## src/rtl/ddr3_word_port.sv

```systemverilog
// Single-word (32-bit) request port onto the MIG native app_* interface.
// One transaction in flight; write data replicated across lanes with a per-lane byte mask.
module ddr3_word_port #(
  parameter int WADDR_W    = 27,
  parameter int RD_TIMEOUT = 1023
) (
  input  logic               ui_clk,
  input  logic               ui_clk_sync_rst,
  input  logic               init_calib_complete,
  input  logic               req_valid,
  output logic               req_ready,
  input  logic               req_we,
  input  logic [WADDR_W-1:0] req_addr,
  input  logic [31:0]        req_wdata,
  input  logic [3:0]         req_be,
  output logic               rsp_valid,
  output logic [31:0]        rsp_rdata,
  output logic               rsp_err,
  output logic               fault,
  output logic [27:0]        app_addr,
  output logic [2:0]         app_cmd,
  output logic               app_en,
  input  logic               app_rdy,
  output logic [127:0]       app_wdf_data,
  output logic [15:0]        app_wdf_mask,
  output logic               app_wdf_wren,
  output logic               app_wdf_end,
  input  logic               app_wdf_rdy,
  input  logic [127:0]       app_rd_data,
  input  logic               app_rd_data_valid
);

  localparam int TMR_W = (RD_TIMEOUT > 1) ? $clog2(RD_TIMEOUT) : 1;
  localparam logic [TMR_W-1:0] TMR_LAST = TMR_W'(RD_TIMEOUT - 1);

  typedef enum logic [1:0] {IDLE, WR, RD_CMD, RD_WAIT} state_t;

  state_t             state_reg, state_next;
  logic [TMR_W-1:0]   timer_reg, timer_next;
  logic [1:0]         lane_reg, lane_next;
  logic               fault_reg, fault_next;
  logic               rsp_valid_reg, rsp_valid_next;
  logic               rsp_err_reg, rsp_err_next;
  logic [31:0]        rsp_rdata_reg, rsp_rdata_next;
  logic [27:0]        app_addr_reg, app_addr_next;
  logic [2:0]         app_cmd_reg, app_cmd_next;
  logic               app_en_reg, app_en_next;
  logic               app_wdf_wren_reg, app_wdf_wren_next;
  logic [127:0]       app_wdf_data_reg, app_wdf_data_next;
  logic [15:0]        app_wdf_mask_reg, app_wdf_mask_next;

  logic               accept;
  logic [127:0]       wdata_rep;
  logic [15:0]        be_placed;
  logic [31:0]        rd_lane;

  generate
    for (genvar gi = 0; gi < 4; gi++) begin : g_rep
      assign wdata_rep[32*gi +: 32] = req_wdata;
    end
  endgenerate

  assign be_placed = {12'b0, req_be} << {req_addr[1:0], 2'b00};
  assign rd_lane   = app_rd_data[32*lane_reg +: 32];
  assign req_ready = (state_reg == IDLE) & init_calib_complete & ~fault_reg;
  assign accept    = req_valid & req_ready;

  always_comb begin
    state_next        = state_reg;
    timer_next        = timer_reg;
    lane_next         = lane_reg;
    fault_next        = fault_reg;
    rsp_valid_next    = 1'b0;
    rsp_err_next      = 1'b0;
    rsp_rdata_next    = rsp_rdata_reg;
    app_addr_next     = app_addr_reg;
    app_cmd_next      = app_cmd_reg;
    app_en_next       = app_en_reg;
    app_wdf_wren_next = app_wdf_wren_reg;
    app_wdf_data_next = app_wdf_data_reg;
    app_wdf_mask_next = app_wdf_mask_reg;

    case (state_reg)
      IDLE: begin
        if (accept) begin
          lane_next     = req_addr[1:0];
          app_addr_next = 28'({req_addr[WADDR_W-1:2], 3'b000});
          app_en_next   = 1'b1;
          if (req_we) begin
            app_cmd_next      = 3'b000;
            app_wdf_wren_next = 1'b1;
            app_wdf_data_next = wdata_rep;
            app_wdf_mask_next = ~be_placed;
            state_next        = WR;
          end else begin
            app_cmd_next = 3'b001;
            state_next   = RD_CMD;
          end
        end
      end
      WR: begin
        // Command and data channels retire independently; leave once both have.
        if (app_en_reg & app_rdy)           app_en_next       = 1'b0;
        if (app_wdf_wren_reg & app_wdf_rdy) app_wdf_wren_next = 1'b0;
        if (!app_en_next && !app_wdf_wren_next) state_next = IDLE;
      end
      RD_CMD: begin
        if (app_rdy) begin
          app_en_next = 1'b0;
          timer_next  = '0;
          state_next  = RD_WAIT;
        end
      end
      RD_WAIT: begin
        if (app_rd_data_valid) begin
          rsp_valid_next = 1'b1;
          rsp_rdata_next = rd_lane;
          state_next     = IDLE;
        end else if (timer_reg == TMR_LAST) begin
          // Timeout is terminal: fault blocks further accepts until reset.
          rsp_valid_next = 1'b1;
          rsp_err_next   = 1'b1;
          rsp_rdata_next = '0;
          fault_next     = 1'b1;
          state_next     = IDLE;
        end else begin
          timer_next = timer_reg + 1'b1;
        end
      end
      default: state_next = IDLE;
    endcase
  end

  always_ff @(posedge ui_clk) begin
    if (ui_clk_sync_rst) begin
      state_reg        <= IDLE;
      timer_reg        <= '0;
      lane_reg         <= '0;
      fault_reg        <= 1'b0;
      rsp_valid_reg    <= 1'b0;
      rsp_err_reg      <= 1'b0;
      rsp_rdata_reg    <= '0;
      app_addr_reg     <= '0;
      app_cmd_reg      <= '0;
      app_en_reg       <= 1'b0;
      app_wdf_wren_reg <= 1'b0;
      app_wdf_data_reg <= '0;
      app_wdf_mask_reg <= 16'hFFFF;
    end else begin
      state_reg        <= state_next;
      timer_reg        <= timer_next;
      lane_reg         <= lane_next;
      fault_reg        <= fault_next;
      rsp_valid_reg    <= rsp_valid_next;
      rsp_err_reg      <= rsp_err_next;
      rsp_rdata_reg    <= rsp_rdata_next;
      app_addr_reg     <= app_addr_next;
      app_cmd_reg      <= app_cmd_next;
      app_en_reg       <= app_en_next;
      app_wdf_wren_reg <= app_wdf_wren_next;
      app_wdf_data_reg <= app_wdf_data_next;
      app_wdf_mask_reg <= app_wdf_mask_next;
    end
  end

  assign rsp_valid    = rsp_valid_reg;
  assign rsp_rdata    = rsp_rdata_reg;
  assign rsp_err      = rsp_err_reg;
  assign fault        = fault_reg;
  assign app_addr     = app_addr_reg;
  assign app_cmd      = app_cmd_reg;
  assign app_en       = app_en_reg;
  assign app_wdf_wren = app_wdf_wren_reg;
  assign app_wdf_end  = app_wdf_wren_reg;
  assign app_wdf_data = app_wdf_data_reg;
  assign app_wdf_mask = app_wdf_mask_reg;

endmodule

```

## config.mk

```make
export PLATFORM = ihp-sg13g2
export DESIGN_NAME = ddr3_word_port
export DESIGN_NICKNAME = d
export VERILOG_FILES = /design/src/rtl/ddr3_word_port.sv
export SDC_FILE = /design/constraint.sdc
export NUM_CORES = 1
export LEC_CHECK = 0
export ABC_AREA = 0
export BUFFER_PORTS_ARGS = -buffer_cell sg13g2_buf_4
export CAP_MARGIN = 20
export CORE_ASPECT_RATIO = 0.75
export CORE_MARGIN = 24
export CORE_UTILIZATION = 23
export CTS_CLUSTER_DIAMETER = 50
export DETAILED_ROUTE_END_ITERATION = 12
export PLACE_DENSITY = 0.46
export RECOVER_POWER = 25
export SYNTH_ARGS = -nofsm -noshare
export SYNTH_HDL_FRONTEND = slang
export SYNTH_SLANG_ARGS = --single-unit
```

## constraint.sdc

```tcl
create_clock -name ui_clk -period 1.37 [get_ports ui_clk]
set_input_delay 0.2055 -clock ui_clk [delete_from_list [all_inputs] [get_ports ui_clk]]
set_output_delay 0.2055 -clock ui_clk [all_outputs]
set_load 0.03 [all_outputs]
```

Yosys cells after proc, flatten, opt, wreduce, memory -nomap -nowiden --
Cells that the tools add are included.
Operators by class: $add $sub $neg 1, eq/ne operators 11, shifts and indexed selects 2, muxes and demuxes 26, bitwise gates (word level) 9, reduce and logical (&&, ||, !) cells 18
Operators by type and width (number):
- 128-bit by 8-bit indexed part select with 32-bit output | 1
- 32-bit two-way mux | 2
- 10-bit two-way mux | 3
- 10-bit one-hot mux with 2 select lines | 1
- 16-bit inverter | 1
- 4-bit by 4-bit << shifter with 16-bit output | 1
- 2-bit two-way mux | 6
- 2-bit inequality test (second input constant) | 6
- 3-bit AND reduction | 4
- 1-bit two-way mux | 11
- 10-bit by 1-bit adder with 10-bit output (second input constant) | 1
- 10-bit == test (second input constant) | 1
- 2-bit one-hot mux with 4 select lines | 1
- 4-bit AND reduction | 2
- 2-bit nonzero test | 3
- 1-bit AND | 5
- 2-bit == test (second input constant) | 2
- 2-bit AND reduction | 2
- 3-bit inequality test (second input constant) | 1
- 1-bit inverter | 3
- 1-bit one-hot mux with 3 select lines | 1
- 3-bit nonzero test | 1
- 3-bit OR reduction | 1
- 2-bit by 1-bit == test with 1-bit output (second input constant) | 1
- 5 further kinds | 6
Storage, ports and cells: register bits after elaboration 223, input bits 199, output and inout port bits 214, logic and storage cells 80

Longest topological paths before layout --
Gate-level depths: netlist (run 1).
word-level depth 7, mapped depth 8, gate-level depth less buffers 4

Worst setup path before layout (run 1) --
Ideal clock, no wire load.
kind flip-flop to flip-flop, start register timer_reg[4], end register rsp_rdata_reg[10], in the netlist rsp_rdata[10], setup time 122 ps, arrival 953 ps, required time 1248 ps, slack 296 ps, cell stages (with the launch flop) 8, buffers on the path 3, clock period less this slack 1074 ps, cell sequence dfrbpq_1 -> buf_8 -> and4_2 -> nand4_1 -> buf_4 -> a21oi_2 -> buf_8 -> o21ai_1
Between the ends: word-level cells in the longest chain between the ends 3
Ends and longest elaborated chain:
- start, declared | line 39 | logic [TMR_W-1:0] timer_reg, timer_next;
- start signal, assigned | line 151 | timer_reg <= timer_next;
- 10-bit == test | line 119 | end else if (timer_reg == TMR_LAST) begin
- 2-bit nonzero test (no source line)
- 2-bit AND reduction (no source line)
- end signal, assigned | line 156 | rsp_rdata_reg <= rsp_rdata_next;
- end, declared | line 44 | logic [31:0] rsp_rdata_reg, rsp_rdata_next;
Every way passes these cells. A chain may end at the register's enable or synchronous reset.

Final worst setup path (run 1) --
start register state_reg[0], end output req_ready
Between the ends: word-level cells in the longest chain between the ends 3
Ends and longest elaborated chain:
- start, declared | line 38 | state_t state_reg, state_next;
- start signal, assigned | line 150 | state_reg <= state_next;
- 2-bit zero test | line 65 | assign req_ready = (state_reg == IDLE) & init_calib_complete & ~fault_reg;
- 1-bit AND (2 in series) | line 65
- end, declared | line 11 | output logic req_ready,
Every way passes these cells.

==> results of run 1 <==
## worst max path at each step
stage                                    from                         end  slack, ns  cells past startpoint
floorplan           timer_reg[4]$_SDFFE_PP0P_  rsp_rdata[10]$_SDFFE_PP0P_       0.30                      7
detailed placement        init_calib_complete   app_addr[15]$_SDFFE_PP0P_       0.07                      7
global route        timer_reg[4]$_SDFFE_PP0P_  rsp_rdata[19]$_SDFFE_PP0P_      0.002                      6
finish              state_reg[0]$_SDFFE_PP0P_                   req_ready       0.12                      3
global placement          init_calib_complete   app_addr[14]$_SDFFE_PP0P_        0.1                      7
CTS                 state_reg[0]$_SDFFE_PP0P_                   req_ready        0.1                      3
## per-stage QoR
| step | total power, mW | area (um^2) |
|---|---|---|
| 6_report | 11.24 | 20520 |
| 5_1_grt | 11.63 | 20520 |
| 4_1_cts | 11.39 | 21090 |
| 3_5_place_dp | 6.340 | 18670 |
| 3_3_place_gp | 6.340 | 18670 |
| 2_1_floorplan | 5.677 | 13230 |
## cell usage after synthesis, drive strengths merged
master / instances / area share
a21o: 2 / 0.0021
a21oi: 75 / 0.056
a221oi: 2 / 0.0024
a22oi: 2 / 0.0018
and2: 5 / 0.0037
and3: 12 / 0.012
and4: 5 / 0.0060
buf: 158 / 0.11
dfrbpq: 125 / 0.50
dlygate4sd2: 1 / 0.0012
inv: 12 / 0.0055
mux4: 32 / 0.099
nand2: 190 / 0.11
nand2b: 4 / 0.0030
nand3: 1 / 0.00074
nand3b: 4 / 0.0041
nand4: 5 / 0.0044
nor2: 26 / 0.015
nor2b: 4 / 0.0030
nor3: 6 / 0.0056
nor4: 1 / 0.00089
o21ai: 57 / 0.042
or2: 2 / 0.0015
or3: 4 / 0.0041
or4: 1 / 0.0012
tiehi: 1 / 0.00059
tielo: 1 / 0.00059
xnor2: 2 / 0.0024
## per-layer routing
layer | wire, um | GRT usage
Metal5 | 0 | 0
Metal3 | 16810 | 0.1046
Metal2 | 25040 | 0.1777
Metal4 | 125 | 0
## what timing repair did
| action | 4_1_cts | 5_1_grt |
|---|---|---|
| endpoints found under the setup margin | 0 | 0 |
| setup buffers | 0 | 0 |
| hold endpoints to repair | 55 | 1 |
| hold buffers | 55 | 1 |
## cell type report
cell class | count | area (um^2)
Sequential cell | 125 | 6124
Multi-Input combinational cell | 442 | 4721
Inverter | 12 | 67.13
Fill cell | 3302 | 31940
Tie cell | 130 | 943.5
Clock buffer | 49 | 1504
Timing Repair Buffer | 554 | 7143
Clock inverter | 3 | 16.33
## logic make-up after synthesis
family / after synthesis / synth area share
AO/OA/AOI/OAI: 138 / 0.1040
XOR/XNOR: 2 / 0.002361
buffers and inverters: 171 / 0.1169
flip-flops: 125 / 0.4980
multiplexers: 32 / 0.09916
other: 2 / 0.001180
AND/OR/NAND/NOR: 270 / 0.1784
## where the power goes
part / total [mW] / internal (mW) / switching, mW
combinational: 1.29 / 0.702 / 0.591
clock: 4.88 / 3.46 / 1.42
sequential: 5.06 / 5.01 / 0.0555
## worst max-delay path, cell delays in order (launching register included)
cell	delay, ns
dfrbpq_1	0.20
or2_1	0.20
nor3_1	0.12
buf_4	0.15
==> impl_metrics.json, run 1 <==
{
  "finalHoldViolCount": 0,
  "ios": 413,
  "crit_path_max_fanout": 6,
  "totalWireLength_um": 41970,
  "n_antenna_cell": 0,
  "min_period_ns": 1.248,
  "tightestPinTransition_ns": 0.2513,
  "die_y_um": 248.2,
  "path_clk_slew_ns": 0.02,
  "fin_nets": 1513,
  "synth.distinct_cells": 36,
  "outcome": "complete, but fails checks",
  "final.period_utilization": 0.9107,
  "relSlewSlack": 0.8998,
  "peakVddDrop_uv": 6705,
  "grt_pass1_vias": 7238,
  "yosysSeqAreaShare": 0.4980,
  "layout_common_cells": "330 x buf_4, 189 x nand2_1, 143 x buf_1, 125 x dfrbpq_1, 125 x tiehi",
  "rsz0062_at_grt": "no",
  "place_congestion": 0.5589,
  "placed_cells": 1207,
  "hold_slack_ns": 0.03250,
  "vias": 6521,
  "static-leakage-power_nw": 2169,
  "cts_resized": 0,
  "reg2reg_slack_ns": 0.14,
  "track_usage": 0.06876,
  "tns_ns": 0,
  "cts_tree": "built",
  "clock_path_buffers": 3,
  "clock-sinks": 125,
  "fmax_mhz": 801.5,
  "rows": 52,
  "finalSetupViolCount": 0,
  "dp_hpwl_um": 35530,
  "worst_slack_ns": 0.1223,
  "hold_path.class": "input pin to register",
  "ys_ff_latch": 125,
  "yosys_warnings": 1,
  "syn_to_final_growth_pct": 66.87,
  "grt_antenna_before_repair": 0,
  "cp-end-kind": "output port",
  "critPathKind": "register to output port",
  "dp_slack_ns": 0.07409,
  "crit_required_ns": 1.16,
  "skew_ns": 0.007313,
  "fin_util": 0.3912,
  "min_to": "lane_reg[0]$_SDFFE_PP0P_",
  "holdPathStages": 3,
  "drc": 0,
  "grt_pass1_wl_um": 59170,
  "synth.avg_cell_area_um2": 16.62,
  "tapcell.inserted": 0,
  "start_kind": "register",
  "pwr_density_cell_mw_per_mm2": 547.6,
  "antenna_left": 0,
  "cp_data_arrival_time_ns": 1.04,
  "overflow": 0,
  "fin_cells": 1315,
  "violations": "max-fanout violations",
  "syn_inst": 740,
  "drtPass1Iterations": 4,
  "cts-root-buf": "buf_8",
  "syn-cell-area_mm2": 0.01230,
  "worstHoldStart": "req_addr[0]",
  "routed_via_density": 4.959,
  "slew_violations": 0,
  "clk-insertion-delay-late_ns": 0.37,
  "die_x_um": 315.0,
  "drt_iter0_markers": 253,
  "drv_fanout": 1,
  "grt_max_degree": 17,
  "rr_endpoint": "rsp_rdata[19]$_SDFFE_PP0P_",
  "numPortBuffers": 407,
  "ff2ff_path_depth": 6,
  "htree_levels": 5,
  "drive_gt1_frac": 0.3118,
  "start_util": 0.2344,
  "drv_cap": 0,
  "r2r-start": "timer_reg[4]$_SDFFE_PP0P_",
  "dieArea_mm2": 0.07819,
  "final_common_cell": "buf_4",
  "core_area_mm2": 0.05246,
  "cts_made_buffers": 49,
  "route.detailed.wl_per_inst_um": 31.92
}
No activity file was read; power rests on OpenSTA's default activity.
==> run 2: changes to the inputs <==
==> constraint.sdc (replaced) <==
create_clock -name ui_clk -period 1.55 [get_ports ui_clk]
set_input_delay 0.2325 -clock ui_clk [delete_from_list [all_inputs] [get_ports ui_clk]]
set_output_delay 0.2325 -clock ui_clk [all_outputs]
set_load 0.03 [all_outputs]
==> run 2 against run 1 <==
Effect of this change: the run still ends with max-fanout violations unresolved; sequential share of layout area grew 1.5 points; critical endpoint is now app_wdf_mask[3]$_SDFFE_PP1P_; clock power shrank 12%; clock-buffer cell count is the same; hold slack gained 0.00073 ns; critical path depth grew 4; critical path type is now register to register; via count shrank 2.6%; cell area shrank 4.7%; die area is the same; setup slack gained 0.13 ns; largest cell class unchanged; non-clock buffer count shrank 60.
==> impl_metrics.json, run 2 (same netlist as run 1, synthesis figures left out) <==
{
  "n_antenna_cell": 0,
  "cts_tree": "built",
  "clk-insertion-delay-late_ns": 0.37,
  "cts_resized": 0,
  "violations": "max-fanout violations",
  "crit_path_max_fanout": 8,
  "routed_via_density": 5.059,
  "relSlewSlack": 0.8941,
  "dieArea_mm2": 0.07819,
  "skew_ns": 0.005985,
  "tightestPinTransition_ns": 0.2655,
  "drt_iter0_markers": 267,
  "layout_common_cells": "332 x buf_4, 189 x nand2_1, 135 x buf_1, 125 x dfrbpq_1, 125 x tiehi",
  "start_util": 0.2344,
  "finalPower_mw": 9.820,
  "critPathCapture": "app_wdf_mask[3]$_SDFFE_PP1P_",
  "rsz0062_at_grt": "no",
  "grt_max_degree": 17,
  "clock-sinks": 125,
  "finalHoldViolCount": 0,
  "totalWireLength_um": 41070,
  "numPortBuffers": 407,
  "ios": 413,
  "fin_util": 0.3728,
  "cts-root-buf": "buf_8",
  "tapcell.inserted": 0,
  "static-leakage-power_nw": 2207,
  "ff2ff_path_depth": 7,
  "dp_hpwl_um": 35200,
  "tns_ns": 0,
  "cts_made_buffers": 49,
  "die_x_um": 315.0,
  "core_area_mm2": 0.05246,
  "drv_cap": 0,
  "pwr_density_cell_mw_per_mm2": 502.1,
  "worstSetupStartpoint": "state_reg[1]$_SDFFE_PP0P_",
  "final_common_cell": "buf_4",
  "grt_pass1_vias": 6973,
  "rows": 52,
  "htree_levels": 5,
  "fmax_mhz": 769.9,
  "grt_pass1_wl_um": 57850,
  "r2r-start": "state_reg[1]$_SDFFE_PP0P_",
  "path_clk_slew_ns": 0.03,
  "reg2reg_slack_ns": 0.25,
  "die_y_um": 248.2,
  "grt_antenna_before_repair": 0,
  "start_kind": "register",
  "cp_data_arrival_time_ns": 1.54,
  "route.detailed.wl_per_inst_um": 32.73,
  "final.period_utilization": 0.8380,
  "drive_gt1_frac": 0.3211,
  "overflow": 0,
  "drtPass1Iterations": 4,
  "antenna_left": 0,
  "clock_path_buffers": 3,
  "outcome": "complete, but fails checks",
  "track_usage": 0.06743,
  "min_period_ns": 1.299,
  "fin_nets": 1453,
  "holdPathStages": 3,
  "rr_endpoint": "app_wdf_mask[3]$_SDFFE_PP1P_",
  "vias": 6349,
  "slew_violations": 0,
  "place_congestion": 0.5620,
  "drc": 0,
  "drv_fanout": 1,
  "hold_buffers": 10,
  "crit_required_ns": 1.79,
  "peakVddDrop_uv": 20250,
  "postCtsSetupRepairBufs": 0,
  "finalSetupViolCount": 0,
  "hold_path.class": "input pin to register",
  "critPathKind": "register to register",
  "syn_to_final_growth_pct": 59.05,
  "cp-end-kind": "register"
}
run 2: cell types whose count changed in the layout (fill, tap and decap cells not counted):
cell and change:
buf_1 -8, buf_2 -1, buf_4 +2, buf_8 -7
dlygate4sd3_1 -46, nor3_1 +1, nor3_2 -1
run 2: layout make-up:
cell class / instances / area [um^2]
inverter: 12 / 67.13
sequential: 125 / 6124
fill: 3365 / 32900
timing repair buffer: 494 / 6189
multi-input combinational: 442 / 4714
clock inverter: 3 / 16.33
clock buffer: 49 / 1504
tie: 130 / 943.5
run 2: worst min path at each step:
| stage | start | end | slack (ns) |
|---|---|---|---|
| after floorplan | timer_reg[8]$_SDFFE_PP0P_ | timer_reg[8]$_SDFFE_PP0P_ | 0.27 |
| after global placement | rsp_rdata[11]$_SDFFE_PP0P_ | rsp_rdata[11]$_SDFFE_PP0P_ | 0.29 |
| after detailed placement | timer_reg[8]$_SDFFE_PP0P_ | timer_reg[8]$_SDFFE_PP0P_ | 0.29 |
| after CTS | req_wdata[27] | app_wdf_data[123]$_SDFFE_PP0P_ | 0.00002 |
| after global routing | req_addr[7] | app_addr[8]$_SDFFE_PP0P_ | 0.0008 |
| final | req_wdata[3] | app_wdf_data[99]$_SDFFE_PP0P_ | 0.03 |
run 2: critical path, cell delays in order (launching register included):
cell	delay, ns
dfrbpq_1	0.22
or2_1	0.19
nor3_1	0.17
buf_8	0.14
buf_1	0.14
buf_1	0.15
nor2_1	0.05
o21ai_1	0.09
run 2: stage by stage:
stage	hold slack (ns)	worst slack, ns	std cells	instance area (um^2)
3_3_place_gp	0.2862	0.2430	1193	18460
6_report	0.03322	0.2511	1255	19560
3_5_place_dp	0.2889	0.2204	1193	18460
2_1_floorplan	0.2689	0.4756	868	13230
5_1_grt	0.0008043	0.1372	1255	19560
4_1_cts	0.00001962	0.2445	1255	20140
run 2: power breakdown:
group | internal, mW | switching [mW] | total [mW]
clock | 3.06 | 1.24 | 4.30
combinational | 0.544 | 0.496 | 1.04
sequential | 4.43 | 0.0529 | 4.48
run 2: routing by layer:
metal   global-route usage  wire, um  share of wire
Metal2              0.1726     24180           0.59
Metal3              0.1039     16610           0.40
Metal4                   0       275         0.0067
Metal5                   0         0              0
==> run 3: changes to the inputs <==
--- a/config.mk
+++ b/config.mk
@@ -13,7 +13,7 @@
 export CORE_UTILIZATION = 23
 export CTS_CLUSTER_DIAMETER = 50
 export DETAILED_ROUTE_END_ITERATION = 12
-export PLACE_DENSITY = 0.46
+export PLACE_DENSITY = 0.47
 export RECOVER_POWER = 25
 export SYNTH_ARGS = -nofsm -noshare
 export SYNTH_HDL_FRONTEND = slang
==> constraint.sdc (replaced) <==
create_clock -name ui_clk -period 1.15 [get_ports ui_clk]
set_input_delay 0.1725 -clock ui_clk [delete_from_list [all_inputs] [get_ports ui_clk]]
set_output_delay 0.1725 -clock ui_clk [all_outputs]
set_load 0.03 [all_outputs]
==> run 3 against run 2 <==
Effect of this change: largest power group unchanged; die area unchanged; critical path type is now register to output port; the flow finishes with violations (max-fanout violations, negative setup slack); clock power rose by 35%; via count up 5.0%; combinational power grew 57%.
==> impl_metrics.json, run 3 (same netlist as run 1, synthesis figures left out) <==
{
  "pwr_density_cell_mw_per_mm2": 641.1,
  "drv_fanout": 1,
  "finalHoldViolCount": 0,
  "static-leakage-power_nw": 2143,
  "drtPass1Iterations": 4,
  "finalPower_mw": 13.48,
  "rows": 52,
  "slew_violations": 0,
  "peakVddDrop_uv": 27690,
  "violations": "max-fanout violations, negative setup slack",
  "track_usage": 0.06988,
  "fin_nets": 1532,
  "finalSetupViolCount": 1,
  "outcome": "complete, but fails checks",
  "grt_pass1_wl_um": 60430,
  "r2r-start": "state_reg[0]$_SDFFE_PP0P_",
  "clk-insertion-delay-late_ns": 0.37,
  "path_buf_inv": 2,
  "clock-sinks": 125,
  "drc": 0,
  "totalWireLength_um": 42350,
  "clock_path_buffers": 3,
  "routed_via_density": 4.999,
  "fin_cells": 1334,
  "htree_levels": 5,
  "hold_slack_ns": 0.05640,
  "crit_slowest_cell": "dfrbpq_2",
  "critPathKind": "register to output port",
  "grt_pass1_vias": 7260,
  "fmax_mhz": 858.2,
  "cts_made_buffers": 49,
  "dieArea_mm2": 0.07819,
  "final.period_utilization": 1.013,
  "rr_endpoint": "app_wdf_mask[12]$_SDFFE_PP1P_",
  "critPathCapture": "req_ready",
  "cp-end-kind": "output port",
  "crit_cells": 4,
  "drt_iter0_markers": 271,
  "rsz0062_at_grt": "yes",
  "crit_path_max_fanout": 2,
  "tns_ns": -0.01518,
  "cts-root-buf": "buf_8",
  "reg2reg_slack_ns": 0.03,
  "drt-metal2-wl_um": 25570,
  "place_congestion": 0.5566,
  "worst_slack_ns": -0.01518,
  "max_stage_delay_ns": 0.19,
  "route.detailed.wl_per_inst_um": 31.75,
  "final_common_cell": "buf_4",
  "holdPathStages": 3,
  "cp_data_arrival_time_ns": 0.99,
  "vias": 6669,
  "placed_cells": 1220,
  "crit_required_ns": 0.98,
  "start_util": 0.2344,
  "tapcell.inserted": 0,
  "n_antenna_cell": 0,
  "hold_path.class": "input pin to register",
  "core_area_mm2": 0.05246,
  "drive_gt1_frac": 0.3351,
  "wl_metal4_um": 253,
  "drv_cap": 0,
  "overflow": 0,
  "dp_hpwl_um": 35540,
  "die_x_um": 315.0,
  "grt_antenna_before_repair": 0,
  "syn_to_final_growth_pct": 71.05,
  "path_clk_slew_ns": 0.03,
  "wl_metal3_um": 16530,
  "path_cells": "or2_1 -> buf_2 -> nor3_2 -> buf_8",
  "skew_ns": 0.008927,
  "numPortBuffers": 407,
  "antenna_left": 0,
  "cp_top_family": "simple AND/OR/NAND/NOR gates",
  "start_kind": "register",
  "grt_max_degree": 17,
  "tightestPinTransition_ns": 0.2094,
  "layout_common_cells": "338 x buf_4, 189 x nand2_1, 127 x buf_1, 125 x tiehi, 123 x dfrbpq_1",
  "min_period_ns": 1.165,
  "worstSetupStartpoint": "state_reg[0]$_SDFFE_PP0P_",
  "die_y_um": 248.2,
  "ios": 413,
  "cts_tree": "built",
  "ff2ff_path_depth": 9,
  "relSlewSlack": 0.9165
}
-- run 3: cell count changes in the layout (fill, tap and decap cells not counted), sizes merged --
| cell | previous run | this run |
|---|---|---|
| dlygate4sd3 | 10 | 59 |
| buf | 533 | 563 |
-- run 3: area by class of cell --
class | count | area [um^2]
flip-flops and latches | 125 | 6127
multi-input cells | 442 | 4732
clock inverters | 3 | 16.33
repair buffers | 573 | 7642
clock buffers | 49 | 1504
tie cells | 130 | 943.5
fillers | 3302 | 31430
inverters | 12 | 67.13
-- run 3: worst min-delay path by stage --
stage	end	from
floorplan	timer_reg[8]$_SDFFE_PP0P_	timer_reg[8]$_SDFFE_PP0P_
global placement	rsp_rdata[27]$_SDFFE_PP0P_	rsp_rdata[27]$_SDFFE_PP0P_
detailed placement	timer_reg[8]$_SDFFE_PP0P_	timer_reg[8]$_SDFFE_PP0P_
CTS	app_wdf_mask[5]$_SDFFE_PP1P_	req_be[1]
global route	app_wdf_mask[5]$_SDFFE_PP1P_	req_be[1]
finish	state_reg[0]$_SDFFE_PP0P_	app_rdy
-- run 3: power by group --
group	total [mW]	internal, mW	switching (mW)
sequential	6.03	5.97	0.0670
clock	5.82	4.12	1.70
combinational	1.63	0.912	0.716
total	13.5	11.0	2.48
-- run 3: timing repair --
action / in CTS / in global routing
gates resized for setup: 3 / 9
pin swaps: 2 / 7
endpoints found under the hold margin: 59 / 0
setup endpoints to repair: 3 / 51
setup buffers: 2 / 1
hold buffers: 59 / 0
-- run 3: metrics by stage --
stage | worst slack, ns | area [um^2] | utilization
final | -0.01518 | 21030 | 0.4009
after global routing | -0.09252 | 21030 | 0.4009
after CTS | -0.04995 | 21560 | 0.4110
after detailed placement | -0.01265 | 19020 | 0.3625
after global placement | -0.01149 | 19020 | 0.3625
after floorplan | 0.07559 | 13230 | -
-- run 3: layer usage --
layer	track usage	vias up	part of all wire
Metal1	-	3594	-
Metal2	0.1848	3028	0.60
Metal3	0.1030	47	0.39
Metal4	0	0	0.0060
Metal5	0	-	0
-- run 3: worst reg2reg max path, stage by stage, from the launching register on --
cell and delay (ns):
dfrbpq_2 0.19, or2_1 0.12, buf_2 0.10, nor3_2 0.09, buf_8 0.11, buf_8 0.08
buf_8 0.08, buf_2 0.09, nor2_1 0.04, o21ai_1 0.08
